### src/rtl/imem_loader.sv
// imem_loader: byte-stream program loader for the instruction memory.
// Assembles little-endian 16-bit words from a valid/ready byte stream,
// writes them from address 0 upward and releases the CPU reset only once
// a complete image is in place.
// Optional: define IMEM_LOADER_CHKSUM_EN to require a trailing 16-bit
// checksum (sum of all words mod 2^16) before the image is accepted.
module imem_loader #(
  parameter  int INSTR_WIDTH        = 16,
  parameter  int ROM_REGISTER_COUNT = 1024,
  localparam int ADDR_W             = $clog2(ROM_REGISTER_COUNT)
) (
  input  logic                   clk,
  input  logic                   resetN,
  input  logic                   start,
  input  logic                   byte_valid,
  input  logic [7:0]             byte_data,
  output logic                   byte_ready,
  output logic                   wr_en,
  output logic [ADDR_W-1:0]      wr_addr,
  output logic [INSTR_WIDTH-1:0] wr_data,
  output logic                   cpu_resetN,
  output logic                   busy,
  output logic                   done,
  output logic                   error,
  output logic [ADDR_W:0]        word_count
);

  localparam logic [3:0] IDLE    = 4'd0;
  localparam logic [3:0] LEN_LO  = 4'd1;
  localparam logic [3:0] LEN_HI  = 4'd2;
  localparam logic [3:0] DATA_LO = 4'd3;
  localparam logic [3:0] DATA_HI = 4'd4;
  localparam logic [3:0] DONE    = 4'd5;
  localparam logic [3:0] ERR     = 4'd6;
`ifdef IMEM_LOADER_CHKSUM_EN
  localparam logic [3:0] CHK_LO  = 4'd7;
  localparam logic [3:0] CHK_HI  = 4'd8;
`endif

  logic [3:0]  state;
  logic [15:0] len;
  logic [7:0]  lo_byte;
  logic        loading;
  logic        accept;
  logic [15:0] len_in;
  logic [15:0] word_in;
  logic        last_word;
`ifdef IMEM_LOADER_CHKSUM_EN
  logic [15:0] sum;
`endif

  // Every state that consumes stream bytes is also a busy state.
`ifdef IMEM_LOADER_CHKSUM_EN
  assign loading = (state == LEN_LO) | (state == LEN_HI) | (state == DATA_LO) |
                   (state == DATA_HI) | (state == CHK_LO) | (state == CHK_HI);
`else
  assign loading = (state == LEN_LO) | (state == LEN_HI) | (state == DATA_LO) |
                   (state == DATA_HI);
`endif
  assign byte_ready = loading;
  assign busy       = loading;
  assign accept     = byte_valid & byte_ready;
  assign len_in     = {byte_data, len[7:0]};
  assign word_in    = {byte_data, lo_byte};
  // word_count still holds the index of the word being completed
  assign last_word  = (16'(word_count) + 16'd1) == len;

  // Load sequencer; write port and status flags are registered so the
  // memory strobe and the CPU reset are glitch-free.
  always_ff @(posedge clk or negedge resetN) begin
    if (!resetN) begin
      state      <= IDLE;
      len        <= '0;
      lo_byte    <= '0;
      wr_en      <= 1'b0;
      wr_addr    <= '0;
      wr_data    <= '0;
      cpu_resetN <= 1'b0;
      done       <= 1'b0;
      error      <= 1'b0;
      word_count <= '0;
`ifdef IMEM_LOADER_CHKSUM_EN
      sum        <= '0;
`endif
    end else begin
      wr_en <= 1'b0;
      case (state)
        IDLE, DONE, ERR: if (start) begin
          state      <= LEN_LO;
          cpu_resetN <= 1'b0;
          done       <= 1'b0;
          error      <= 1'b0;
          word_count <= '0;
`ifdef IMEM_LOADER_CHKSUM_EN
          sum        <= '0;
`endif
        end
        LEN_LO: if (accept) begin
          len[7:0] <= byte_data;
          state    <= LEN_HI;
        end
        LEN_HI: if (accept) begin
          len[15:8] <= byte_data;
          if (len_in == 16'd0) begin
`ifdef IMEM_LOADER_CHKSUM_EN
            state <= CHK_LO;
`else
            state      <= DONE;
            done       <= 1'b1;
            cpu_resetN <= 1'b1;
`endif
          end else if (len_in > 16'(ROM_REGISTER_COUNT)) begin
            state <= ERR;
            error <= 1'b1;
          end else begin
            state <= DATA_LO;
          end
        end
        DATA_LO: if (accept) begin
          lo_byte <= byte_data;
          state   <= DATA_HI;
        end
        // Write lands the cycle after the high byte; N is bounded, so the
        // index can never wrap.
        DATA_HI: if (accept) begin
          wr_en      <= 1'b1;
          wr_addr    <= word_count[ADDR_W-1:0];
          wr_data    <= word_in;
          word_count <= word_count + 1'b1;
`ifdef IMEM_LOADER_CHKSUM_EN
          sum        <= sum + word_in;
          state      <= last_word ? CHK_LO : DATA_LO;
`else
          if (last_word) begin
            state      <= DONE;
            done       <= 1'b1;
            cpu_resetN <= 1'b1;
          end else begin
            state <= DATA_LO;
          end
`endif
        end
`ifdef IMEM_LOADER_CHKSUM_EN
        CHK_LO: if (accept) begin
          lo_byte <= byte_data;
          state   <= CHK_HI;
        end
        CHK_HI: if (accept) begin
          if (word_in == sum) begin
            state      <= DONE;
            done       <= 1'b1;
            cpu_resetN <= 1'b1;
          end else begin
            state <= ERR;
            error <= 1'b1;
          end
        end
`endif
        default: state <= IDLE;
      endcase
    end
  end

endmodule

### config.mk
export PLATFORM = ihp-sg13g2
export DESIGN_NAME = imem_loader
export DESIGN_NICKNAME = d
export VERILOG_FILES = /design/src/rtl/imem_loader.sv
export SDC_FILE = /design/constraint.sdc
export NUM_CORES = 1
export LEC_CHECK = 0
export BUFFER_PORTS_ARGS = -buffer_cell sg13g2_buf_1
export CAP_MARGIN = 20
export CELL_PAD_IN_SITES_DETAIL_PLACEMENT = 1
export CELL_PAD_IN_SITES_GLOBAL_PLACEMENT = 2
export CORE_MARGIN = 20
export CORE_UTILIZATION = 43
export CTS_CLUSTER_SIZE = 6
export DETAILED_ROUTE_END_ITERATION = 10
export GPL_ROUTABILITY_DRIVEN = 1
export GPL_TIMING_DRIVEN = 1
export PLACE_DENSITY = 0.95
export SKIP_LAST_GASP = 1
export SYNTH_ARGS = -nofsm -noshare
export SYNTH_HDL_FRONTEND = slang
export SYNTH_SLANG_ARGS = --single-unit
### constraint.sdc
create_clock -name clk -period 2.8 [get_ports clk]
set_clock_uncertainty 0.1 [all_clocks]
set_input_delay 0 -clock clk [delete_from_list [all_inputs] [get_ports clk]]
set_output_delay 0 -clock clk [all_outputs]
set_load 0.005 [all_outputs]
# Word-level counts from Yosys, hierarchy flattened
# Index checks and enable logic that the tools add are counted.
classes:
  bitwise: 4
  n_lt_le_gt_ge: 1
  n_eq_ne: 16
  muxes: 24
  addsub: 2
  reduce_logical: 14
ops:
  columns: ["cell", "count"]
  rows:
  - ["11-bit two-way mux", 2]
  - ["11-bit case mux with 2 select lines", 1]
  - ["4-bit two-way mux", 5]
  - ["4-bit case mux with 5 select lines", 1]
  - ["12-bit by 16-bit == test with 1-bit output", 1]
  - ["16-bit by 11-bit > comparator with 1-bit output (second input constant)", 1]
  - ["16-bit logical NOT", 1]
  - ["2-bit != test (second input constant)", 7]
  - ["11-bit by 1-bit adder with 12-bit output (second input constant)", 1]
  - ["4-bit by 3-bit == test with 1-bit output (second input constant)", 3]
  - ["11-bit by 1-bit adder with 11-bit output (second input constant)", 1]
  - ["1-bit two-way mux", 10]
  - ["5-bit AND reduction", 2]
  - ["3-bit two-way mux", 3]
  - ["4-bit by 2-bit == test with 1-bit output (second input constant)", 2]
  - ["2-bit AND reduction", 4]
  - ["6-bit AND reduction", 1]
  - ["4-bit by 1-bit == test with 1-bit output (second input constant)", 1]
  - ["4-bit logical NOT", 1]
  - ["2-bit by 1-bit != test with 1-bit output (second input constant)", 2]
  - ["2-bit nonzero test", 2]
  - ["1-bit bitwise OR", 3]
  - ["1-bit case mux with 3 select lines", 1]
  - ["3-bit AND reduction", 1]
  - ["4 further kinds", 4]
word_totals:
  reg_bits: 68
  word_cells: 71
  out_inout_bits: 43
  in_bits: 12

# Depth between registers and ports, before layout
# Gate-level depths: netlist (run 1).
depth:
  ltp_word: 7
  ltp_mapped: 8
  depth_no_buf: 7

# Worst setup path after synthesis (run 1)
# OpenSTA, ideal clock, no wires.
synth_timing:
  path_kind: "register to register"
  startpoint: "register word_count[1]"
  endpoint: "register done"
  path_slack_ps: 1506
  required_ps: 2580
  synth_period_minus_slack_ps: 1294
  path_buffers: 2
  stages_incl_launch_ff: 9
  t_arrival_ps: 1075
  setup_ps: 120
  cell_sequence: "dfrbpq_1 > buf_8 > nand3_1 > buf_4 > or3_1 > a22oi_1 > nand4_1 > nor3_1 > nand2b_1"
synth_between:
  elab_chain_cells: 4
synth_rtl:
  columns: ["element", "line", "source"]
  rows:
  - ["start, declared", "25", "output logic [ADDR_W:0] word_count"]
  - ["start signal, assigned", "129", "word_count <= word_count + 1'b1;"]
  - ["11-bit by 1-bit adder with 12-bit output", "66", "assign last_word = (16'(word_count) + 16'd1) == len;"]
  - ["12-bit by 16-bit == test with 1-bit output", "66", null]
  - ["2-bit != test (no source line)", null, null]
  - ["6-bit AND reduction (no source line)", null, null]
  - ["end signal, assigned", "79", "done <= 1'b0;"]
  - ["end signal, assigned", "91", "done <= 1'b0;"]
  - ["end signal, assigned", "109", "done <= 1'b1;"]
  - ["end, declared", "23", "output logic done,"]
# No other way between the ends.
# A chain may end at the register's enable or synchronous reset.

# Final worst setup path (run 1)
layout_timing:
  startpoint: "register word_count[6]"
  endpoint: "register done"
# The elaborated chain is that of the path after synthesis.

==> results of run 1 <==
[kinds of logic after synthesis]
kind of cell	share of synthesized area, %
AOI/OAI and AO/OA	9.46
xor gates and xnor gates	3.58
buffers and inverters	4.21
DFF	54.0
muxes	15.6
and+or+nand+nor	13.2
[metal layers]
metal | track usage (%) | vias up
Metal1 | - | 1327
Metal2 | 19.5 | 1235
Metal5 | 0 | -
Metal4 | 0 | 0
Metal3 | 10.3 | 32
[Yosys cell counts, drive strengths merged]
cell    instances
inv             8
and2            1
nor2           27
nand2b          5
a21o           10
buf            18
xnor2           9
or2             4
a221oi          2
nor2b           3
nor3            8
dfrbpq         67
nand2          15
a22oi           6
nand3b          5
xor2            6
nor4            5
mux2           52
nand3           7
a21oi          10
o21ai          29
nand4           3
or4             1
or3             4
[layout make-up]
class / count / area [sq um]
fillers: 875 / 6350
clock buffers: 17 / 392
repair buffers: 92 / 767
inverters: 8 / 45.4
flip-flops and latches: 67 / 3280
clock inverters: 13 / 70.8
multi-input cells: 212 / 2540
[worst max-delay path, delay by kind of cell, from the launching register on]
| kind | cells | cell delay (ns) |
|---|---|---|
| flip-flops | 1 | 0.28 |
| AND/OR/NAND/NOR | 5 | 1.04 |
| multiplexers | 1 | 0.15 |
[state kept, by name, indices dropped and copies added (netlist names)]
name        count
wr_en           1
error           1
lo_byte         8
state           3
wr_addr        10
len            16
wr_data        16
word_count     11
done            1
[power by group through the flow]
stage / clock [mW] / combinational [mW] / sequential, mW
2_1_floorplan: 0 / 0.567 / 1.87
3_3_place_gp: 0 / 0.750 / 1.92
3_5_place_dp: 0 / 0.782 / 1.93
4_1_cts: 0.737 / 0.797 / 1.92
5_1_grt: 0.786 / 0.882 / 1.95
6_report: 0.736 / 0.798 / 1.92
[worst paths after layout]
kind,start,end,slack (ns),depth (start not counted)
worst max-delay path,word_count[6],done,1.11,6
worst min register to register,wr_addr[7],wr_addr[7],0.19,2
min in group clk,byte_data[5],wr_data[13],0.19,3
worst min-delay path,resetN,wr_data[0],0.19,2
max in group asynchronous,resetN,state[2],1.67,5
worst max register to register,word_count[6],done,1.11,6
==> run metrics, run 1 <==
Comb power frac 23.1%; utilization after layout 52.8%; yosys warns 1; Placed Cells incl. Taps 368; Vias 2594; largest net degree at the start of global routing 17; area grow syn2layout 16.8%; clock-pin slew on the worst setup and hold paths 0.03 ns; Crit. End Element flop; Initial Util 45.2%; number of global-route vias before repair 2760; CTS resizes 0; Post-DP Area 0.00646 sq mm; VDD IR-drop max 5.92 mV; hold crit path type in -> async; final setup fails 0; Max Buffers Root-to-Sink 2; crit-path most repeated cell nand4_1; Critical Path RT 2.92 ns; Starting DRT DRC Count 189; #FFs+latches synth 67; Top Ports 55; ratio of cells with drive above 1 in the final layout 6.11%; PortBufs 54; non-filler instance count after layout 409; max cap viols 0; Pleak 399 nW; Worst Setup Start Kind flop; worst slew margin relative to its limit 80.3%; top cells by area, synth dfrbpq_1, mux2_1, o21ai_1, nor2_1, xnor2_1; die width 159 microns; CTS tree done; DP Wirelength 9.30 mm; distinct cell type count after synthesis 33; CP max FO 7; critical path type reg -> reg; Metal2 Wirelength 7.40 mm; Max Used Layer Metal4; initial antenna violation count 0; Root Driver buf_4; wire per inst 31.7 microns; Final Cycle Share 60.3%; P_sw 0.839 mW; first-pass GRT wire length 20.1 mm; fin area 0.00710 sq mm; TAP cells 0; leading area contributor after synthesis dfrbpq_1; Synth Area per Inst 19.9 sq um; internal power 2.61 mW; Seq pwr share 55.6%; cells after synthesis 305; chip height 159 microns; total power 3.45 mW; drt pass-1 iters 4; Slew @ Worst Pin 0.495 ns; final worst setup slack 1.11 ns; Cell Chain, Critical Path nand4_1 > nor3_2 > mux2_1 > nand4_1 > nor3_1 > nand2b_1; Arr. time, crit path 1.81 ns; failing checks fanout limit; hold slack 0.192 ns; via density per instance 6.34; post-route setup TNS 0 ns; Metal4 wire len 173 microns; Tot GR Track Use 7.17%; Syn Nets 317; Hold Vio Cnt, Final 0; Nets 410; Placer Congestion 0.502; RSZ-0062 raised after global routing no; clock group share of total power 21.3%; drt total wl 12.9 mm; total gr overflow 0; Sw Ratio 24.3%; share of the synthesized area in the top cell type 54.0%; Synth Cell Area 0.00608 sq mm; H-tree Lvls 4; Die Area 0.0252 sq mm; core area 0.0134 sq mm; antenna-violating nets left 0; CTS hold repair buffers 11; Power Density 487 mW/mm^2; Post-CTS Setup Inserts 0; Max Slew Vio Count 0; leading cell type in the layout, fill and taps excluded buf_1; max incr delay on CP 0.46 ns; Clock Sinks 67; max-fanout violation count 1; pre-CTS WS 1.15 ns; Crit-path slowest cell nand4_1; ANT cells 0; DRC violations left 0; most frequent cells in the layout buf_1, dfrbpq_1, mux2_1, o21ai_1, nor2_1; WL Metal3 5.37 mm; status finished with violations; f_max 0.592 GHz; Seq/Total Area, Yosys 54.0%; clock latency on the worst-skew pair 0.34 ns; Core Rows 30; total CTS buffers 17; minimum clock period after layout 1.69 ns
Note: power is estimated with default switching activity, not from simulation.
==> inputs of run 2 (changes only) <==
--- a/config.mk
+++ b/config.mk
@@ -10,12 +10,12 @@
 export CELL_PAD_IN_SITES_DETAIL_PLACEMENT = 1
 export CELL_PAD_IN_SITES_GLOBAL_PLACEMENT = 2
 export CORE_MARGIN = 20
-export CORE_UTILIZATION = 43
+export CORE_UTILIZATION = 40
 export CTS_CLUSTER_SIZE = 6
 export DETAILED_ROUTE_END_ITERATION = 10
 export GPL_ROUTABILITY_DRIVEN = 1
 export GPL_TIMING_DRIVEN = 1
-export PLACE_DENSITY = 0.95
+export PLACE_DENSITY = 0.92
 export SKIP_LAST_GASP = 1
 export SYNTH_ARGS = -nofsm -noshare
 export SYNTH_HDL_FRONTEND = slang
==> constraint.sdc (replaced) <==
create_clock -name clk -period 1.7 [get_ports clk]
set_clock_uncertainty 0.1 [all_clocks]
set_input_delay 0 -clock clk [delete_from_list [all_inputs] [get_ports clk]]
set_output_delay 0 -clock clk [all_outputs]
set_load 0.005 [all_outputs]
==> run metrics, run 2 (synthesized netlist as in run 1, its figures left out) <==
utilization after layout 49.6% (was 52.8%); TAP cells 0 (unchanged); post-route setup TNS 0 ns (unchanged); CTS resizes 0 (unchanged); Max Slew Vio Count 0 (unchanged); total gr overflow 0 (unchanged); Reg-to-Reg Start word_count[6] (unchanged); H-tree Lvls 4 (unchanged); most frequent cells in the layout buf_1, dfrbpq_1, mux2_1, o21ai_1, nor2_1 (unchanged); largest net degree at the start of global routing 17 (unchanged); Sw Ratio 23.2% (was 24.3%); wire per inst 28.4 microns (was 31.7 microns); drt pass-1 iters 4 (unchanged); area grow syn2layout 17.6% (was 16.8%); Worst Setup Start Kind flop (unchanged); die width 163 microns (was 159 microns); Power Density 785 mW/mm^2 (was 487 mW/mm^2); Core Rows 31 (was 30); WHS Endpoint wr_addr[7]; Final Cycle Share 91.0% (was 60.3%); Seq pwr share 56.0% (was 55.6%); worst reg2reg path depth 6 (unchanged); CTS tree done (unchanged); DRC violations left 0 (unchanged); clock-pin slew on the worst setup and hold paths 0.03 ns (about the same); drt total wl 11.7 mm (was 12.9 mm); P_sw 1.30 mW (was 0.839 mW); minimum clock period after layout 1.55 ns (was 1.69 ns); Comb power frac 23.1% (about the same); terminus of the critical flop-to-flop path done (unchanged); final setup fails 0 (unchanged); Top Ports 55 (unchanged); leading cell type in the layout, fill and taps excluded buf_1 (unchanged); chip height 163 microns (was 159 microns); VDD IR-drop max 12.6 mV (was 5.92 mV); clock latency on the worst-skew pair 0.33 ns (was 0.34 ns); total CTS buffers 17 (unchanged); failing checks fanout limit (unchanged); Initial Util 42.2% (was 45.2%); hold crit path type reg -> reg (was in -> async); Starting DRT DRC Count 87 (was 189); Nets 415 (was 410); Cell Chain, Critical Path nand4_1 > nor3_2 > mux2_1 > nand4_1 > nor3_1 > nand2b_1 (unchanged); DP Wirelength 9.14 mm (was 9.30 mm); Hold Path Origin wr_addr[7]; Root Driver buf_4 (unchanged); Die Area 0.0267 sq mm (was 0.0252 sq mm); PortBufs 54 (unchanged); Slew @ Worst Pin 0.314 ns (was 0.495 ns); first-pass GRT wire length 18.5 mm (was 20.1 mm); ratio of cells with drive above 1 in the final layout 7.25% (was 6.11%); Hold Vio Cnt, Final 0 (unchanged); initial antenna violation count 0 (unchanged); core area 0.0144 sq mm (was 0.0134 sq mm); via density per instance 6.12 (was 6.34); ANT cells 0 (unchanged); Clock Sinks 67 (unchanged); Crit. End Element flop (unchanged); RSZ-0062 raised after global routing no (unchanged); Regs by FF count len (16), wr_data (16), word_count (11) (unchanged); crit-path most repeated cell nand4_1 (unchanged); antenna-violating nets left 0 (unchanged); Tot GR Track Use 6.18% (was 7.17%); clock group share of total power 20.9% (was 21.3%); Arr. time, crit path 1.66 ns (was 1.81 ns); max-fanout violation count 1 (unchanged); Critical Path RT 1.81 ns (was 2.92 ns); status finished with violations (unchanged); worst slew margin relative to its limit 87.5% (was 80.3%); Post-CTS Setup Inserts 0 (unchanged); internal power 4.31 mW (was 2.61 mW); max cap viols 0 (unchanged); Vias 2533 (was 2594); number of global-route vias before repair 2776 (was 2760); Crit-path slowest cell nand4_1 (unchanged); max incr delay on CP 0.33 ns (was 0.46 ns); Reg2Reg Setup Slack 0.15 ns (was 1.11 ns); Max Buffers Root-to-Sink 2 (unchanged); Placer Congestion 0.492 (was 0.502); f_max 0.646 GHz (was 0.592 GHz); Hold Crit Depth 2; critical path type reg -> reg (unchanged); CP max FO 7 (unchanged); Pleak 456 nW (was 399 nW)
run 2: cell types whose count changed in the layout (fill, tap and decap cells not counted), sizes merged:
cell	before	now
buf	98	103
run 2: final cells by class:
class                   instances  area, sq um
fillers                       951         7250
flip-flops and latches         67         3280
multi-input cells             212         2540
repair buffers                 97          818
clock buffers                  17          392
clock inverters                13         70.8
inverters                       8         45.4
run 2: power by group through the flow:
stage	clock, mW	combinational [mW]	sequential, mW
3_5_place_dp	0	1.29	3.17
5_1_grt	1.26	1.43	3.20
2_1_floorplan	0	0.933	3.08
4_1_cts	1.19	1.31	3.15
3_3_place_gp	0	1.24	3.15
6_report	1.17	1.30	3.14
run 2: what timing repair did:
action                     4_1_cts  5_1_grt
hold buffers                    11        0
hold endpoints to repair        42        0
setup endpoints to repair        0        0
run 2: routing by layer:
| layer | routed length (microns) | vias up | global-route usage, % |
|---|---|---|---|
| Metal3 | 5170 | 16 | 9.68 |
| Metal4 | 68 | 0 | 0 |
| Metal5 | 0 | - | 0 |
| Metal1 | - | 1342 | - |
| Metal2 | 6510 | 1175 | 15.7 |
run 2: critical path, delay by kind of cell (launching register included):
family           cells  cell delay, ns
AND/OR/NAND/NOR      5            0.93
multiplexers         1            0.14
flip-flops           1            0.26
run 2: stage by stage:
stage	std cells	setup slack (ns)	area (sq um)	power (mW)	hold WS, ns
final	414	0.153	7150	5.61	0.185
after global placement	373	0.237	6510	4.39	0.122
after floorplan	305	0.406	6080	4.01	-0.00299
after CTS	414	0.151	7150	5.66	0.178
after global routing	414	0.0613	7150	5.89	0.183
after detailed placement	373	0.129	6510	4.46	0.125
run 2: worst max-delay path by stage:
| stage | from | end | slack [ns] | cells past startpoint |
|---|---|---|---|---|
| floorplan | word_count[1] | done | 0.41 | 8 |
| global placement | word_count[6] | state[2] | 0.24 | 6 |
| detailed placement | word_count[6] | done | 0.13 | 6 |
| CTS | word_count[6] | done | 0.15 | 6 |
| global route | word_count[6] | done | 0.06 | 6 |
| finish | word_count[6] | done | 0.15 | 6 |
==> inputs of run 3 (changes only) <==
--- a/config.mk
+++ b/config.mk
@@ -9,6 +9,7 @@
 export CAP_MARGIN = 20
 export CELL_PAD_IN_SITES_DETAIL_PLACEMENT = 1
 export CELL_PAD_IN_SITES_GLOBAL_PLACEMENT = 2
+export CORE_ASPECT_RATIO = 1.4
 export CORE_MARGIN = 20
 export CORE_UTILIZATION = 40
 export CTS_CLUSTER_SIZE = 6
==> run metrics, run 3 (synthesized netlist as in run 1, its figures left out) <==
antenna-violating nets left 0 (unchanged); Crit-path slowest cell nand3_1 (was nand4_1); Tot GR Track Use 6.58% (was 6.18%); most frequent cells in the layout buf_1, dfrbpq_1, mux2_1, o21ai_1, nor2_1 (unchanged); final worst setup slack 0.154 ns (was 0.153 ns); Core Rows 37 (was 31); FF/Latch Area 0.00328 sq mm (unchanged); via density per instance 6.10 (was 6.12); CTS tree done (unchanged); Worst Setup Start Kind flop (unchanged); Power Density 862 mW/mm^2 (was 785 mW/mm^2); multi-input logic area 0.00254 sq mm (unchanged); post-route setup TNS 0 ns (unchanged); ratio of cells with drive above 1 in the final layout 7.54% (was 7.25%); Critical Path RT 1.77 ns (was 1.81 ns); Crit. End Element flop (unchanged); core area 0.0145 sq mm (was 0.0144 sq mm); wire per inst 29.8 microns (was 28.4 microns); Cell Chain, Critical Path nand3_1 > nor3_2 > xnor2_1 > nand4_1 > nor2_2 > a21o_1 (was nand4_1 > nor3_2 > mux2_1 > nand4_1 > nor3_1 > nand2b_1); Nets 412 (was 415); Die Area 0.0268 sq mm (was 0.0267 sq mm); Max Buffers Root-to-Sink 2 (unchanged); Vias 2507 (was 2533); Metal2 Wirelength 7.24 mm (was 6.51 mm); CP max FO 8 (was 7); WL Metal3 4.89 mm (was 5.17 mm); clock-pin slew on the worst setup and hold paths 0.03 ns (about the same); Initial Util 41.9% (was 42.2%); initial antenna violation count 0 (unchanged); die width 144 microns (was 163 microns); TAP cells 0 (unchanged); max incr delay on CP 0.33 ns (about the same); pre-CTS WS 0.170 ns (was 0.129 ns); Placer Congestion 0.521 (was 0.492); VDD IR-drop max 3.96 mV (was 12.6 mV); Hold Vio Cnt, Final 0 (unchanged); first-pass GRT wire length 19.2 mm (was 18.5 mm); hold crit path type reg -> reg (unchanged); leading cell type in the layout, fill and taps excluded buf_1 (unchanged); H-tree Lvls 4 (unchanged); total CTS buffers 17 (unchanged); area grow syn2layout 23.4% (was 17.6%); DP Wirelength 9.04 mm (was 9.14 mm); drt pass-1 iters 4 (unchanged); Top Ports 55 (unchanged); total power 6.46 mW (was 5.61 mW); Regs by FF count len (16), wr_data (16), word_count (11) (unchanged); max-fanout violation count 1 (unchanged); critical path type reg -> reg (unchanged); Final Cycle Share 91.0% (about the same); Hold Crit Depth 2 (unchanged); number of global-route vias before repair 2688 (was 2776); failing checks fanout limit (unchanged); worst slew margin relative to its limit 86.8% (was 87.5%); final setup fails 0 (unchanged); minimum clock period after layout 1.55 ns (about the same); clock latency on the worst-skew pair 0.29 ns (was 0.33 ns); chip height 186 microns (was 163 microns); PortBufs 54 (unchanged); largest net degree at the start of global routing 17 (unchanged); ANT cells 0 (unchanged); status finished with violations (unchanged); total gr overflow 0 (unchanged); f_max 0.647 GHz (was 0.646 GHz); RSZ-0062 raised after global routing no (unchanged); DRC violations left 0 (unchanged); worst reg2reg path depth 6 (unchanged); Pleak 449 nW (was 456 nW); Clock Sinks 67 (unchanged); drt total wl 12.2 mm (was 11.7 mm); Metal4 wire len 115 microns (was 68 microns); Root Driver buf_8 (was buf_4); Slew @ Worst Pin 0.331 ns (was 0.314 ns); max cap viols 0 (unchanged); Post-DP Area 0.00650 sq mm (was 0.00651 sq mm); Arr. time, crit path 1.62 ns (was 1.66 ns); Starting DRT DRC Count 145 (was 87); # fillers 942 (was 951); Max Slew Vio Count 0 (unchanged); fin area 0.00750 sq mm (was 0.00715 sq mm)
[run 3: cell count changes in the layout (fill, tap and decap cells not counted), sizes merged]
| cell | delta |
|---|---|
| buf | -3 |
[run 3: critical path: cells and delay by family (launching register included)]
kind | cells | cell delay [ns]
and+or+nand+nor | 4 | 0.82
DFF | 1 | 0.25
xor gates and xnor gates | 1 | 0.14
AOI/OAI and AO/OA | 1 | 0.12
[run 3: area by class of cell]
class                      instances  share of cell area (%)
multi-input combinational        212                    33.9
timing repair buffer              94                    10.8
sequential                        67                    43.8
clock inverter                    13                   0.943
clock buffer                      17                    9.99
inverter                           8                   0.605
[run 3: what timing repair did]
action,4_1_cts,5_1_grt
endpoints found under the hold margin,41,0
setup buffers,0,0
hold buffers,11,0
resized for setup,0,0
[run 3: worst paths after layout]
kind	from	slack (ns)	end
max in group asynchronous	resetN	0.73	word_count[6]
min in group asynchronous	resetN	0.31	lo_byte[4]
hold reg to reg	wr_data[10]	0.19	wr_data[10]
hold / removal	wr_data[10]	0.19	wr_data[10]
setup reg to reg	word_count[2]	0.15	state[2]
setup / recovery	word_count[2]	0.15	state[2]
[run 3: stage by stage]
step           util (%)  cells  hold WS, ns
6_report           51.7    411        0.186
5_1_grt            51.7    411        0.215
4_1_cts            51.7    411        0.191
3_5_place_dp       44.8    370        0.122
3_3_place_gp       44.8    370        0.122
2_1_floorplan         -    305     -0.00299
[run 3: power breakdown]
group	total [mW]	internal, mW	switching [mW]
clock	2.03	1.43	0.598
sequential	3.14	2.89	0.247
combinational	1.30	0.695	0.600
total	6.46	5.02	1.45
[run 3: per-layer routing]
layer	part of all wire (%)	track usage (%)
Metal2	59	18.8
Metal3	40	8.90
Metal4	0.94	0
Metal5	0	0
